===== src/rtl/uart_mem_loader_pkg.sv =====
// Shared definitions for the UART memory loader: header field layout,
// status reply codes and the command FSM state encoding.
package uart_mem_loader_pkg;

  localparam int HDR_WR_BIT   = 31;
  localparam int HDR_TGT_LSB  = 28;
  localparam int HDR_TGT_W    = 3;
  localparam int HDR_ADDR_LSB = 16;
  localparam int HDR_CNT_LSB  = 0;
  localparam int HDR_CNT_W    = 16;

  localparam logic [7:0] STATUS_OK  = 8'hA5;
  localparam logic [7:0] STATUS_BAD = 8'h5A;

  typedef enum logic [2:0] {
    ST_HDR,
    ST_WR_DATA,
    ST_WR_CSUM,
    ST_RD_ISSUE,
    ST_RD_WAIT,
    ST_RD_SEND,
    ST_STATUS
  } state_e;

endpackage


===== src/rtl/uart_word_assembler.sv =====
// Packs received UART bytes LSB-first into words of a selectable byte length
// and flags an inter-byte idle timeout while a word is owed.
module uart_word_assembler #(
  parameter int DATA_WIDTH     = 32,
  parameter int TIMEOUT_CYCLES = 100000
) (
  input  logic                  clk,
  input  logic                  rst_n,
  input  logic [7:0]            rx_data,
  input  logic                  rx_valid,
  input  logic                  enable,
  input  logic                  arm,
  input  logic [3:0]            word_bytes,
  output logic [DATA_WIDTH-1:0] word,
  output logic                  word_valid,
  output logic                  timeout
);

  localparam int TW = $clog2(TIMEOUT_CYCLES + 1);

  logic [2:0]    byte_idx;
  logic [TW-1:0] idle_cnt;
  logic          accept;

  assign accept = enable && rx_valid;

  always_ff @(posedge clk) begin
    if (!rst_n) begin
      byte_idx   <= '0;
      idle_cnt   <= '0;
      word_valid <= 1'b0;
      timeout    <= 1'b0;
    end else begin
      word_valid <= 1'b0;
      timeout    <= 1'b0;
      if (accept) begin
        idle_cnt <= '0;
        if ({1'b0, byte_idx} == word_bytes - 4'd1) begin
          byte_idx   <= '0;
          word_valid <= 1'b1;
        end else begin
          byte_idx <= byte_idx + 3'd1;
        end
      end else if (arm || byte_idx != 3'd0) begin
        // A partial word is dropped on timeout so the next command starts clean.
        if (idle_cnt == TW'(TIMEOUT_CYCLES - 1)) begin
          idle_cnt <= '0;
          byte_idx <= '0;
          timeout  <= 1'b1;
        end else begin
          idle_cnt <= idle_cnt + TW'(1);
        end
      end else begin
        idle_cnt <= '0;
      end
    end
  end

  // NOTE: the assembly register carries no reset; word_valid alone says when it is meaningful.
  always_ff @(posedge clk) begin
    if (accept) word[byte_idx*8 +: 8] <= rx_data;
  end

endmodule


===== src/rtl/uart_mem_loader.sv =====
// UART command engine: decodes header words from the byte assembler, drives
// per-target memory strobes and serialises read data or a status byte back out.
module uart_mem_loader
  import uart_mem_loader_pkg::*;
#(
  parameter int NUM_TGT        = 2,
  parameter int ADDR_WIDTH     = 11,
  parameter int DATA_WIDTH     = 32,
  parameter int CHECKSUM_EN    = 1,
  parameter int TIMEOUT_CYCLES = 100000
) (
  input  logic                          clk,
  input  logic                          rst_n,
  input  logic [7:0]                    rx_data,
  input  logic                          rx_valid,
  output logic [7:0]                    tx_data,
  output logic                          tx_valid,
  input  logic                          tx_ready,
  output logic [NUM_TGT-1:0]            mem_we,
  output logic [NUM_TGT-1:0]            mem_re,
  output logic [ADDR_WIDTH-1:0]         mem_addr,
  output logic [DATA_WIDTH-1:0]         mem_wdata,
  input  logic [NUM_TGT*DATA_WIDTH-1:0] mem_rdata,
  output logic                          cpu_hold,
  output logic                          err,
  output logic                          busy
);

  localparam int                 BYTES      = DATA_WIDTH / 8;
  localparam logic [3:0]         WORD_BYTES = 4'(BYTES);
  localparam logic [3:0]         NUM_TGT_L  = 4'(NUM_TGT);
  localparam logic [NUM_TGT-1:0] TGT_ONE    = NUM_TGT'(1);

  state_e                  state;
  logic [2:0]              tgt;
  logic                    tgt_ok;
  logic                    csum_ok;
  logic [ADDR_WIDTH-1:0]   addr;
  logic [15:0]             remaining;
  logic [31:0]             csum;
  logic [DATA_WIDTH-1:0]   rd_word;
  logic [DATA_WIDTH-1:0]   rd_slice;
  logic [2:0]              byte_idx;
  logic                    rd_wait_done;

  logic [DATA_WIDTH-1:0]   asm_word;
  logic                    asm_valid;
  logic                    asm_timeout;
  logic                    asm_enable;
  logic                    asm_arm;
  logic [3:0]              asm_bytes;
  logic [2:0]              hdr_tgt;
  logic [15:0]             hdr_cnt;
  logic                    hdr_tgt_ok;

  assign asm_enable = state inside {ST_HDR, ST_WR_DATA, ST_WR_CSUM};
  assign asm_arm    = state inside {ST_WR_DATA, ST_WR_CSUM};
  assign asm_bytes  = (state == ST_WR_DATA) ? WORD_BYTES : 4'd4;
  assign hdr_tgt    = asm_word[HDR_TGT_LSB +: HDR_TGT_W];
  assign hdr_cnt    = asm_word[HDR_CNT_LSB +: HDR_CNT_W];
  assign hdr_tgt_ok = {1'b0, hdr_tgt} < NUM_TGT_L;
  assign busy       = cpu_hold;

  uart_word_assembler #(
    .DATA_WIDTH     (DATA_WIDTH),
    .TIMEOUT_CYCLES (TIMEOUT_CYCLES)
  ) u_asm (
    .clk        (clk),
    .rst_n      (rst_n),
    .rx_data    (rx_data),
    .rx_valid   (rx_valid),
    .enable     (asm_enable),
    .arm        (asm_arm),
    .word_bytes (asm_bytes),
    .word       (asm_word),
    .word_valid (asm_valid),
    .timeout    (asm_timeout)
  );

  // Invalid targets read back as zero.
  always_comb begin
    rd_slice = '0;
    for (int t = 0; t < NUM_TGT; t++) begin
      if (tgt == 3'(t)) rd_slice = mem_rdata[t*DATA_WIDTH +: DATA_WIDTH];
    end
  end

  always_ff @(posedge clk) begin
    if (!rst_n) begin
      state        <= ST_HDR;
      tgt          <= '0;
      tgt_ok       <= 1'b0;
      csum_ok      <= 1'b0;
      addr         <= '0;
      remaining    <= '0;
      csum         <= '0;
      byte_idx     <= '0;
      rd_wait_done <= 1'b0;
      mem_we       <= '0;
      mem_re       <= '0;
      mem_addr     <= '0;
      tx_valid     <= 1'b0;
      tx_data      <= '0;
      err          <= 1'b0;
      cpu_hold     <= 1'b0;
    end else begin
      mem_we <= '0;
      mem_re <= '0;
      err    <= 1'b0;
      if (asm_timeout) begin
        err      <= 1'b1;
        cpu_hold <= 1'b0;
        state    <= ST_HDR;
      end else begin
        case (state)
          ST_HDR: begin
            if (asm_valid) begin
              tgt       <= hdr_tgt;
              tgt_ok    <= hdr_tgt_ok;
              addr      <= asm_word[HDR_ADDR_LSB +: ADDR_WIDTH];
              remaining <= hdr_cnt;
              csum      <= '0;
              csum_ok   <= (CHECKSUM_EN == 0);
              if (hdr_cnt == 16'd0) begin
                cpu_hold <= 1'b0;
              end else if (asm_word[HDR_WR_BIT]) begin
                state <= ST_WR_DATA;
              end else begin
                state <= ST_RD_ISSUE;
                if (!hdr_tgt_ok) err <= 1'b1;
              end
            end
            if (rx_valid) cpu_hold <= 1'b1;
          end
          ST_WR_DATA: begin
            if (asm_valid) begin
              csum      <= csum + asm_word[31:0];
              if (tgt_ok) mem_we <= TGT_ONE << tgt;
              mem_addr  <= addr;
              mem_wdata <= asm_word;
              addr      <= addr + ADDR_WIDTH'(1);
              remaining <= remaining - 16'd1;
              if (remaining == 16'd1) state <= (CHECKSUM_EN != 0) ? ST_WR_CSUM : ST_STATUS;
            end
          end
          ST_WR_CSUM: begin
            if (asm_valid) begin
              csum_ok <= (asm_word[31:0] == csum);
              state   <= ST_STATUS;
            end
          end
          ST_STATUS: begin
            if (!tx_valid) begin
              tx_valid <= 1'b1;
              tx_data  <= (tgt_ok && csum_ok) ? STATUS_OK : STATUS_BAD;
              if (!(tgt_ok && csum_ok)) err <= 1'b1;
            end else if (tx_ready) begin
              tx_valid <= 1'b0;
              cpu_hold <= 1'b0;
              state    <= ST_HDR;
            end
          end
          ST_RD_ISSUE: begin
            if (tgt_ok) mem_re <= TGT_ONE << tgt;
            mem_addr     <= addr;
            rd_wait_done <= 1'b0;
            state        <= ST_RD_WAIT;
          end
          ST_RD_WAIT: begin
            // First cycle is the strobe itself; the slice is valid on the second.
            if (!rd_wait_done) begin
              rd_wait_done <= 1'b1;
            end else begin
              rd_word  <= rd_slice;
              byte_idx <= '0;
              state    <= ST_RD_SEND;
            end
          end
          ST_RD_SEND: begin
            if (!tx_valid) begin
              tx_valid <= 1'b1;
              tx_data  <= rd_word[7:0];
            end else if (tx_ready) begin
              tx_valid <= 1'b0;
              rd_word  <= rd_word >> 8;
              if (byte_idx == 3'(BYTES - 1)) begin
                byte_idx  <= '0;
                addr      <= addr + ADDR_WIDTH'(1);
                remaining <= remaining - 16'd1;
                if (remaining == 16'd1) begin
                  cpu_hold <= 1'b0;
                  state    <= ST_HDR;
                end else begin
                  state <= ST_RD_ISSUE;
                end
              end else begin
                byte_idx <= byte_idx + 3'd1;
              end
            end
          end
          default: state <= ST_HDR;
        endcase
      end
    end
  end

endmodule


===== config.mk =====
export PLATFORM = asap7
export DESIGN_NAME = uart_mem_loader
export DESIGN_NICKNAME = d
export VERILOG_FILES = /design/src/rtl/uart_mem_loader_pkg.sv /design/src/rtl/uart_word_assembler.sv /design/src/rtl/uart_mem_loader.sv
export SDC_FILE = /design/constraint.sdc
export NUM_CORES = 1
export LEC_CHECK = 0
export ABC_AREA = 1
export BUFFER_PORTS_ARGS = -buffer_cell BUFx2_ASAP7_75t_R
export CORE_UTILIZATION = 40
export CORNER = TC
export CTS_CLUSTER_DIAMETER = 50
export CTS_CLUSTER_SIZE = 20
export DETAILED_ROUTE_END_ITERATION = 8
export PLACE_DENSITY = 0.67
export SETUP_SLACK_MARGIN = 5.0
export SYNTH_ARGS = -nofsm -noshare
export SYNTH_HDL_FRONTEND = slang
export SYNTH_SLANG_ARGS = --single-unit

===== constraint.sdc =====
# times in ps, capacitances in fF
create_clock -name clk -period 340 [get_ports clk]
set_clock_uncertainty 10 [all_clocks]
set_input_delay 68 -clock clk [delete_from_list [all_inputs] [get_ports clk]]
set_output_delay 68 -clock clk [all_outputs]
set_load 3 [all_outputs]

==> results.cfg, run 1 <==
[cells_and_area]
nets = 1935
multi_input_area_sq_um = 121
design_area_sq_um = 222
nFillCells = 2486
antenna_cells = 0
seq_area_sq_um = 62.7
fin_util_pct = 44.7
drive_gt1_share_pct = 25.7
area_delta_synth_final_pct = 10.2

[worst_setup_path]
crit_type = register to register
reg2reg_to = csum[15]
cp-end-kind = register
rr_startpoint = u_asm.word[5]
worstPathMaxFanout = 5
r2r_slack_ps = 15
r2r_cells = 8
cp_data_arrival_time_ps = 378
cp-start-kind = register
critPathRequiredTime_ps = 393

[sta]
finalCritPeriodShare_pct = 95.7
setup_viol = 0
setup_slack_ps = 14.6
grt_setup_unrepaired = yes
slew_violations = 0
finalHoldViolCount = 0
worst_slew_pin_slew_ps = 128
setup_tns_ps = 0
slew_headroom_pct = 59.9
holdWs_ps = 6.16
fin_crit_ps = 325
fmax_mhz = 3070

[cts]
cts_buffer_depth = 3
cts_made_buffers = 14
clock-root-buffer = BUFx8
clock-sinks = 215
cts.htree.levels = 1
clk_latency_ps = 84
tritoncts = built
path_clk_slew_ps = 16

[yosys]
avgSynthCellArea_sq_um = 0.117
synth_seq_area_share_pct = 31.1
ys_ff_latch = 215
synth_cell_types = 37
synth_nets = 1796
synth.area.top_cells = DFFHQNx1 (31%), NOR2x1 (9.3%), NAND2x1 (8.9%)
yosys_warnings = 1
yosys.area.top_type_share_pct = 31.1
synth_cells = 1719
yosysTopAreaCell = DFFHQNx1
synth_area_sq_um = 201

[die]
dieWidth_um = 24.4
die_y_um = 24.4
ios = 135
rows = 82
die-area_sq_um = 597
initial_core_util_pct = 40.6
core_area_sq_um = 496

[run_status]
outcome = completed

[run]
drv_cap = 0

[detailed_routing]
via_per_inst = 7.25
routed_wl_um = 4460
vias = 14700
drt-m2-wl_um = 1840
post-route-drc-count = 0
dr_wl_m3_um = 2110
drtAntennaViolNets = 0
wire_per_inst_um = 2.20
drtIter0Drc = 309
m4_length_um = 381
drt-pass1-iter-count = 3

[pwr]
p_per_area_mw_per_mm2 = 10100
leakage_nw = 210
peakVddDrop_mv = 4.69

[worst_hold_path]
hp-start = rx_data[3]
worstHoldPathCells = 2
hold_path_class = input port to register
min_to = u_asm.word[11]

[placed_design]
gp_congestion = 0.605
dp_hpwl_um = 3500
port_buffers = 134
dp_slack_ps = 14.8
place_area_sq_um = 216

[global_routing]
overflow = 0
grt.total_usage_pct = 8.89
grt_pass1_vias = 13400
grt_pass1_wl_um = 6830
grt_max_degree = 57
cells in the mapped netlist (all sizes together):
cell and count:
AO21 164, XNOR2 28, OAI21 101, AND2 50, DFFHQN 215, AO32 1
NAND2 209, BUF 98, NOR3 6, AOI21 116, AND3 41, FA 1
NOR2 217, INV 234, AND4 11, OR5 1, OR3 17, XOR2 31
OAI22 2, OR2 5, NAND3 15, AOI221 12, AND5 7, AOI22 3
OA211 18, AO22 33, OR4 4, OA21 79
metal layers:
layer | vias to the layer above | GRT usage [%] | share of wire, %
M3 | 660 | 17.9 | 47
M2 | 8034 | 21.7 | 41
M7 | - | 0 | 0
M4 | 128 | 1.70 | 8.6
M5 | 0 | 1.86 | 2.8
M1 | 5843 | - | -
M6 | 0 | 0 | 0
metrics by stage:
| step | power, mW | instances |
|---|---|---|
| 2_1_floorplan | 1.57 | 1719 |
| 3_3_place_gp | 1.69 | 1999 |
| 3_5_place_dp | 1.69 | 1999 |
| 4_1_cts | 2.24 | 2015 |
| 5_1_grt | 2.30 | 2022 |
| 6_report | 2.23 | 2022 |
power by group:
group | switching, mW | internal (mW) | total (mW)
Sequential | 0.0547 | 0.842 | 0.897
Combinational | 0.442 | 0.332 | 0.775
Clock | 0.259 | 0.302 | 0.561
registers in the layout (all words and copies together) (netlist names), 3 cells and up:
signal / flops
csum: 32
remaining: 16
u_asm.word: 32
rd_word: 32
tx_data: 8
mem_addr: 11
addr: 11
state: 3
u_asm.byte_idx: 3
tgt: 3
mem_wdata: 32
byte_idx: 3
u_asm.idle_cnt: 17
worst max path at each step:
| stage | startpoint | endpoint | depth (start not counted) |
|---|---|---|---|
| 2_1_floorplan | u_asm.word[1] | csum[26] | 13 |
| 3_3_place_gp | u_asm.word[4] | csum[18] | 10 |
| 3_5_place_dp | state[0] | rd_word[16] | 10 |
| 4_1_cts | u_asm.word[4] | csum[18] | 10 |
| 5_1_grt | state[0] | rd_word[12] | 10 |
| 6_report | u_asm.word[5] | csum[15] | 8 |
final cells by class:
class / count / area share, %
Clock buffer: 16 / 2.17
Inverter: 234 / 4.70
Multi-Input combinational cell: 1172 / 54.6
Sequential cell: 215 / 28.3
Tap cell: 164 / 2.15
Timing Repair Buffer: 221 / 8.16
cells by family (layout without fill, tap and decap cells):
kind of cell | count (synthesis) | after routing | synth area share (%)
simple gates | 583 | 583 | 26.5
compound gates | 529 | 529 | 28.5
buf+inv | 332 | 471 | 9.07
flops | 215 | 215 | 31.1
xor+xnor | 59 | 59 | 4.70
fa+ha+maj | 1 | 1 | 0.101
critical path, cell delays in order, from the launching register on:
cell and delay (ps):
DFFHQNx2 75, XOR2x2 45, NAND2x1 29, OAI21x1 25
AOI21x1 26, OAI21x1 25, AND2x2 28, OR3x1 28
AOI21x1 12
layout by cell type (no fill, tap or decap), types with 3 or more instances in the layout:
cell type	synthesis	routed
AOI21x1	116	116
OR4x1	4	4
INVx2	4	7
AOI221x1	12	12
OA21x2	79	79
OAI21x1	101	101
NOR2x1	214	214
NOR2x2	3	3
BUFx2	68	135
NAND2x2	3	14
OA211x2	18	18
AOI22x1	3	3
AND2x2	49	49
BUFx3	23	74
AO21x1	164	164
XOR2x2	31	31
DFFHQNx1	215	212
AO22x1	33	33
AND3x1	41	41
XNOR2x2	28	28
AND4x1	11	11
BUFx16f	0	12
OR2x2	5	5
NAND2x1	206	195
BUFx8	0	3
NOR3x1	6	6
INVx1	227	224
NAND3x1	15	15
OR3x1	17	17
AND5x1	7	7
DFFHQNx2	0	3
BUFx6f	3	10
repair_timing:
| action | CTS | global route |
|---|---|---|
| endpoints found under the setup margin | 0 | 25 |
| endpoints found under the hold margin | 0 | 1 |
| setup buffers | 0 | 5 |
| hold buffers | 0 | 1 |
| gates resized for setup | 0 | 19 |
Power figures use the tool's default switching activity.
==> run 2: changes to the inputs <==
ABC_AREA = not set   (was 1)
PLACE_DENSITY = 0.68   (was 0.67)
==> results.cfg, run 2 <==
[worst_setup_path]
cp-start-kind = register
cp-end-kind = register
critPathRequiredTime_ps = 397
worstPathMaxFanout = 4
cp_slowest_cell = DFFHQNx1
cp_data_arrival_time_ps = 437
cp.buffers_inverters = 0
max_stage_delay_ps = 62
critical-path-top-delay-family = compound AO/OA/AOI/OAI gates
cp_common_cell = OA21x2
crit_type = register to register
crit_chain = NOR2x2 > FAx1 > MAJx2 > OA21x2 > OA21x2 > OA21x2 > OA211x2 > XNOR2x2 > AND3x1 > OA21x2 > OA21x2

[global_routing]
grt_pass1_vias = 13000
grt_pass1_wl_um = 6510
overflow = 0
grt_max_degree = 51
grt.total_usage_pct = 9.12

[yosys]
yosys_warnings = 1
yosys.area.top_type_share_pct = 34.3
synth_xor_area_share_pct = 5.19
synth_seq_area_share_pct = 34.3
ys_ff_latch = 215
synthSimpleGateAreaFrac_pct = 23.1
yosysTopAreaCell = DFFHQNx1
synth-adder-area-share_pct = 1.91
synth_cell_types = 37
async_reset_ff_share_pct = 0
synth_cells = 1491
synth_nets = 1568
synth_area_sq_um = 183
avgSynthCellArea_sq_um = 0.122
yosysMostFrequentCell = DFFHQNx1
synth_ff_type = DFFHQNx1
synthTopCellsByCount = DFFHQNx1 (215), INVx1 (171), NAND2x1 (125)
synth_comb_area_leader = compound AO/OA/AOI/OAI gates
synth.area.top_cells = DFFHQNx1 (34%), OA21x2 (6.8%), NAND2x1 (6.0%)
synth_compound_area_share_pct = 26.6

[sta]
finalHoldViolCount = 0
worst_slew_pin_slew_ps = 135
fin_crit_ps = 380
slew_violations = 0
setup_viol = 31
finalCritPeriodShare_pct = 112
fmax_mhz = 2630
slew_headroom_pct = 57.7
setup_slack_ps = -40.0
grt_setup_unrepaired = yes

[die]
dieWidth_um = 23.4
rows = 78
ios = 135
die-area_sq_um = 546
initial_core_util_pct = 40.6
core_area_sq_um = 449
die_y_um = 23.4

[cts]
cts_made_buffers = 14
cts_buffer_depth = 3
clk_latency_ps = 83
path_clk_slew_ps = 16
tritoncts = built
cts.htree.levels = 1
clock-root-buffer = BUFx8
clock-sinks = 215

[placed_design]
dp_slack_ps = -45.4
port_buffers = 134
place_area_sq_um = 211
dp.cells = 1896
dp_hpwl_um = 3260
gp_congestion = 0.592

[cells_and_area]
drive_gt1_share_pct = 45.0
nets = 1860
fin_util_pct = 48.6
layout_common_cells = BUFx3 (229), DFFHQNx1 (211), INVx1 (169), BUFx2 (134), NAND2x1 (125)
fin_cells = 1939
antenna_cells = 0
area_delta_synth_final_pct = 19.5
seq_area_sq_um = 62.8
nFillCells = 2206
design_area_sq_um = 218
final_common_cell = BUFx3
multi_input_area_sq_um = 104

[detailed_routing]
routed_wl_um = 4220
via_per_inst = 7.37
vias = 14300
post-route-drc-count = 0
drt-pass1-iter-count = 4
wire_per_inst_um = 2.18
drtAntennaViolNets = 0
drtIter0Drc = 306

[pwr]
p_per_area_mw_per_mm2 = 9360
peakVddDrop_mv = 4.77
leakage_nw = 240

[run]
drv_cap = 0

[worst_hold_path]
hold_path_class = input port to register

[run_status]
outcome = finished with violations
failed_checks = setup timing
## run 2: changes by cell type in the layout (fill, tap and decap cells not counted), sizes merged, moves of 21 or more
| cell | delta |
|---|---|
| BUF | +174 |
| NOR2 | -150 |
| AOI21 | -102 |
| NAND2 | -84 |
| OAI21 | -74 |
| INV | -63 |
| OA211 | +57 |
| AO21 | -47 |
| AND3 | +45 |
| OA21 | +43 |
| AO221 | +33 |
| MAJ | +25 |
| OR2 | +21 |
## run 2: path summary, 6_finish.rpt
path / start / end / slack, ps / depth (start not counted)
max: u_asm.word[0] / csum[16] / -40 / 11
max reg2reg: u_asm.word[0] / csum[16] / -40 / 11
min: rx_data[7] / u_asm.word[15] / 8 / 2
min reg2reg: rd_word[3] / rd_word[3] / 55 / 2
## run 2: worst reg2reg max path, stage delays in order (launching register included)
cell and delay (ps):
DFFHQNx1 62, NOR2x2 17, FAx1 25, MAJx2 34
OA21x2 25, OA21x2 30, OA21x2 28, OA211x2 36
XNOR2x2 34, AND3x1 25, OA21x2 21, OA21x2 20
## run 2: through the flow
| stage | power (mW) | TNS (ps) | hold WS, ps |
|---|---|---|---|
| global route | 2.09 | -888 | 3.78 |
| CTS | 2.04 | -574 | 4.20 |
| global placement | 1.48 | -662 | 54.0 |
| detailed placement | 1.48 | -753 | 55.0 |
| finish | 2.04 | -606 | 7.55 |
| floorplan | 1.29 | -616 | 49.3 |
## run 2: cells by family (layout without fill, tap and decap cells)
| family | after synthesis | in the layout |
|---|---|---|
| simple gates | 463 | 463 |
| buf+inv | 290 | 582 |
| xor+xnor | 59 | 59 |
| flops | 215 | 215 |
| compound gates | 438 | 438 |
| fa+ha+maj | 26 | 26 |
## run 2: power by group
group	switching [mW]	internal [mW]	leakage, nW
logic	0.283	0.344	184
registers	0.0433	0.813	47.5
clock network	0.257	0.302	7.57
total	0.583	1.46	240
## run 2: area by class of cell
cell class | count | area share (%)
Tap cell | 156 | 2.08
Sequential cell | 215 | 28.8
Clock buffer | 16 | 2.20
Timing Repair Buffer | 395 | 15.8
Multi-Input combinational cell | 986 | 47.7
Inverter | 171 | 3.44
## run 2: per-layer routing
metal	track usage, %	up-vias	wire, um
M4	1.66	118	376
M6	0	0	0
M1	-	5684	-
M7	0	-	0
M3	17.9	778	1970
M5	1.64	0	134
M2	23.2	7719	1740
## run 2: repair_timing
item	4_1_cts	5_1_grt
resized for setup	4	10
hold buffers	0	0
setup buffers	17	11
pin swaps	47	32
endpoints found under the setup margin	35	39
==> run 3: changes to the inputs <==
BUFFER_PORTS_ARGS = not set   (was -buffer_cell BUFx2_ASAP7_75t_R)
DONT_BUFFER_PORTS = 1   (was not set)
PLACE_DENSITY = 0.65   (was 0.68)
==> results.cfg, run 3 (synthesized netlist as in run 2, its figures left out) <==
[die]
ios = 135
initial_core_util_pct = 40.6
die-area_sq_um = 546
core_area_sq_um = 449
dieWidth_um = 23.4
rows = 78
die_y_um = 23.4

[cells_and_area]
nets = 1728
seq_area_sq_um = 62.7
layout_common_cells = BUFx3 (225), DFFHQNx1 (212), INVx1 (168), NAND2x1 (125), OA21x2 (122)
fin_util_pct = 46.3
final_common_cell = BUFx3
antenna_cells = 0
area_delta_synth_final_pct = 14.0
drive_gt1_share_pct = 40.6
nFillCells = 2246
multi_input_area_sq_um = 104

[run_status]
failed_checks = setup timing
outcome = finished with violations

[detailed_routing]
dr_wl_m3_um = 1920
drtIter0Drc = 357
top_layer_used = M5
m4_length_um = 381
drt-m2-wl_um = 1800
vias = 13700
routed_wl_um = 4230
drt-pass1-iter-count = 5
wire_per_inst_um = 2.34
drtAntennaViolNets = 0
via_per_inst = 7.56
post-route-drc-count = 0

[worst_hold_path]
worstHoldPathCells = 2
hold_path_class = input port to register

[worst_setup_path]
worstPathMaxFanout = 4
cp-start-kind = register
r2r_cells = 11
cp_data_arrival_time_ps = 436
critPathRequiredTime_ps = 394
crit_type = register to register
r2r_slack_ps = -43
cp-end-kind = register

[cts]
cts.htree.levels = 1
tritoncts = built
clk_latency_ps = 83
cts_made_buffers = 14
path_clk_slew_ps = 17
clock-sinks = 215
clock-root-buffer = BUFx8
cts_buffer_depth = 3

[sta]
setup_viol = 32
setup_tns_ps = -711
finalHoldViolCount = 0
setup_slack_ps = -42.8
slew_violations = 0
fin_crit_ps = 383
worst_slew_pin_slew_ps = 128
slew_headroom_pct = 60.0
fmax_mhz = 2610
holdWs_ps = 5.99
grt_setup_unrepaired = yes
finalCritPeriodShare_pct = 113

[global_routing]
grt_pass1_vias = 12400
overflow = 0
grt_max_degree = 71
grt_pass1_wl_um = 6370
grt.total_usage_pct = 9.04

[placed_design]
dp_hpwl_um = 3180
gp_congestion = 0.568
port_buffers = 0

[run]
drv_cap = 0

[pwr]
finalPower_mw = 2.03
p_per_area_mw_per_mm2 = 9740
peakVddDrop_mv = 4.73
leakage_nw = 224
[run 3: worst paths after layout]
path / end / from
worst max register to register: csum[28] / u_asm.word[0]
worst max-delay path: csum[28] / u_asm.word[0]
worst min register to register: rd_word[22] / rd_word[22]
worst min-delay path: u_asm.word[7] / rx_data[7]
[run 3: per-layer routing]
layer,up-vias,track usage [%]
M1,5420,-
M2,7465,23.3
M4,114,1.79
M5,0,1.51
M3,666,17.5
M6,0,0
M7,-,0
[run 3: cell type report]
cell class                 count  share of cell area (%)
timing repair buffer         263                    11.7
clock buffer                  16                    2.31
tap                          156                    2.19
multi-input combinational    986                    50.0
inverter                     171                    3.62
sequential                   215                    30.2
[run 3: timing repair]
| item | 4_1_cts | 5_1_grt |
|---|---|---|
| endpoints found under the hold margin | 51 | 10 |
| setup buffers | 18 | 7 |
| resized for setup | 7 | 3 |
| endpoints found under the setup margin | 33 | 34 |
| pin swaps | 56 | 34 |
| hold buffers | 9 | 2 |
[run 3: per-stage QoR]
stage / instance area, sq um / setup slack (ps) / instances
detailed placement: 200 / -46.6 / 1758
CTS: 207 / -42.1 / 1800
global placement: 200 / -44.7 / 1758
global route: 208 / -51.0 / 1807
floorplan: 184 / -74.4 / 1491
finish: 208 / -42.8 / 1807
[run 3: worst max-delay path: stages (launching register included)]
cell and delay [ps]:
DFFHQNx1 61, NOR2x2 16, FAx1 25, MAJx2 34, OA21x2 25, OA21x2 30, OA221x2 37, OA21x2 28
OA21x2 30, OA21x2 26, XOR2x2 27, OAI22x1 13
[run 3: power by group]
part / leakage (nW) / internal [mW] / total (mW) / switching [mW]
Clock: 7.57 / 0.302 / 0.560 / 0.259
Combinational: 169 / 0.332 / 0.611 / 0.279
Sequential: 47.5 / 0.812 / 0.855 / 0.0429
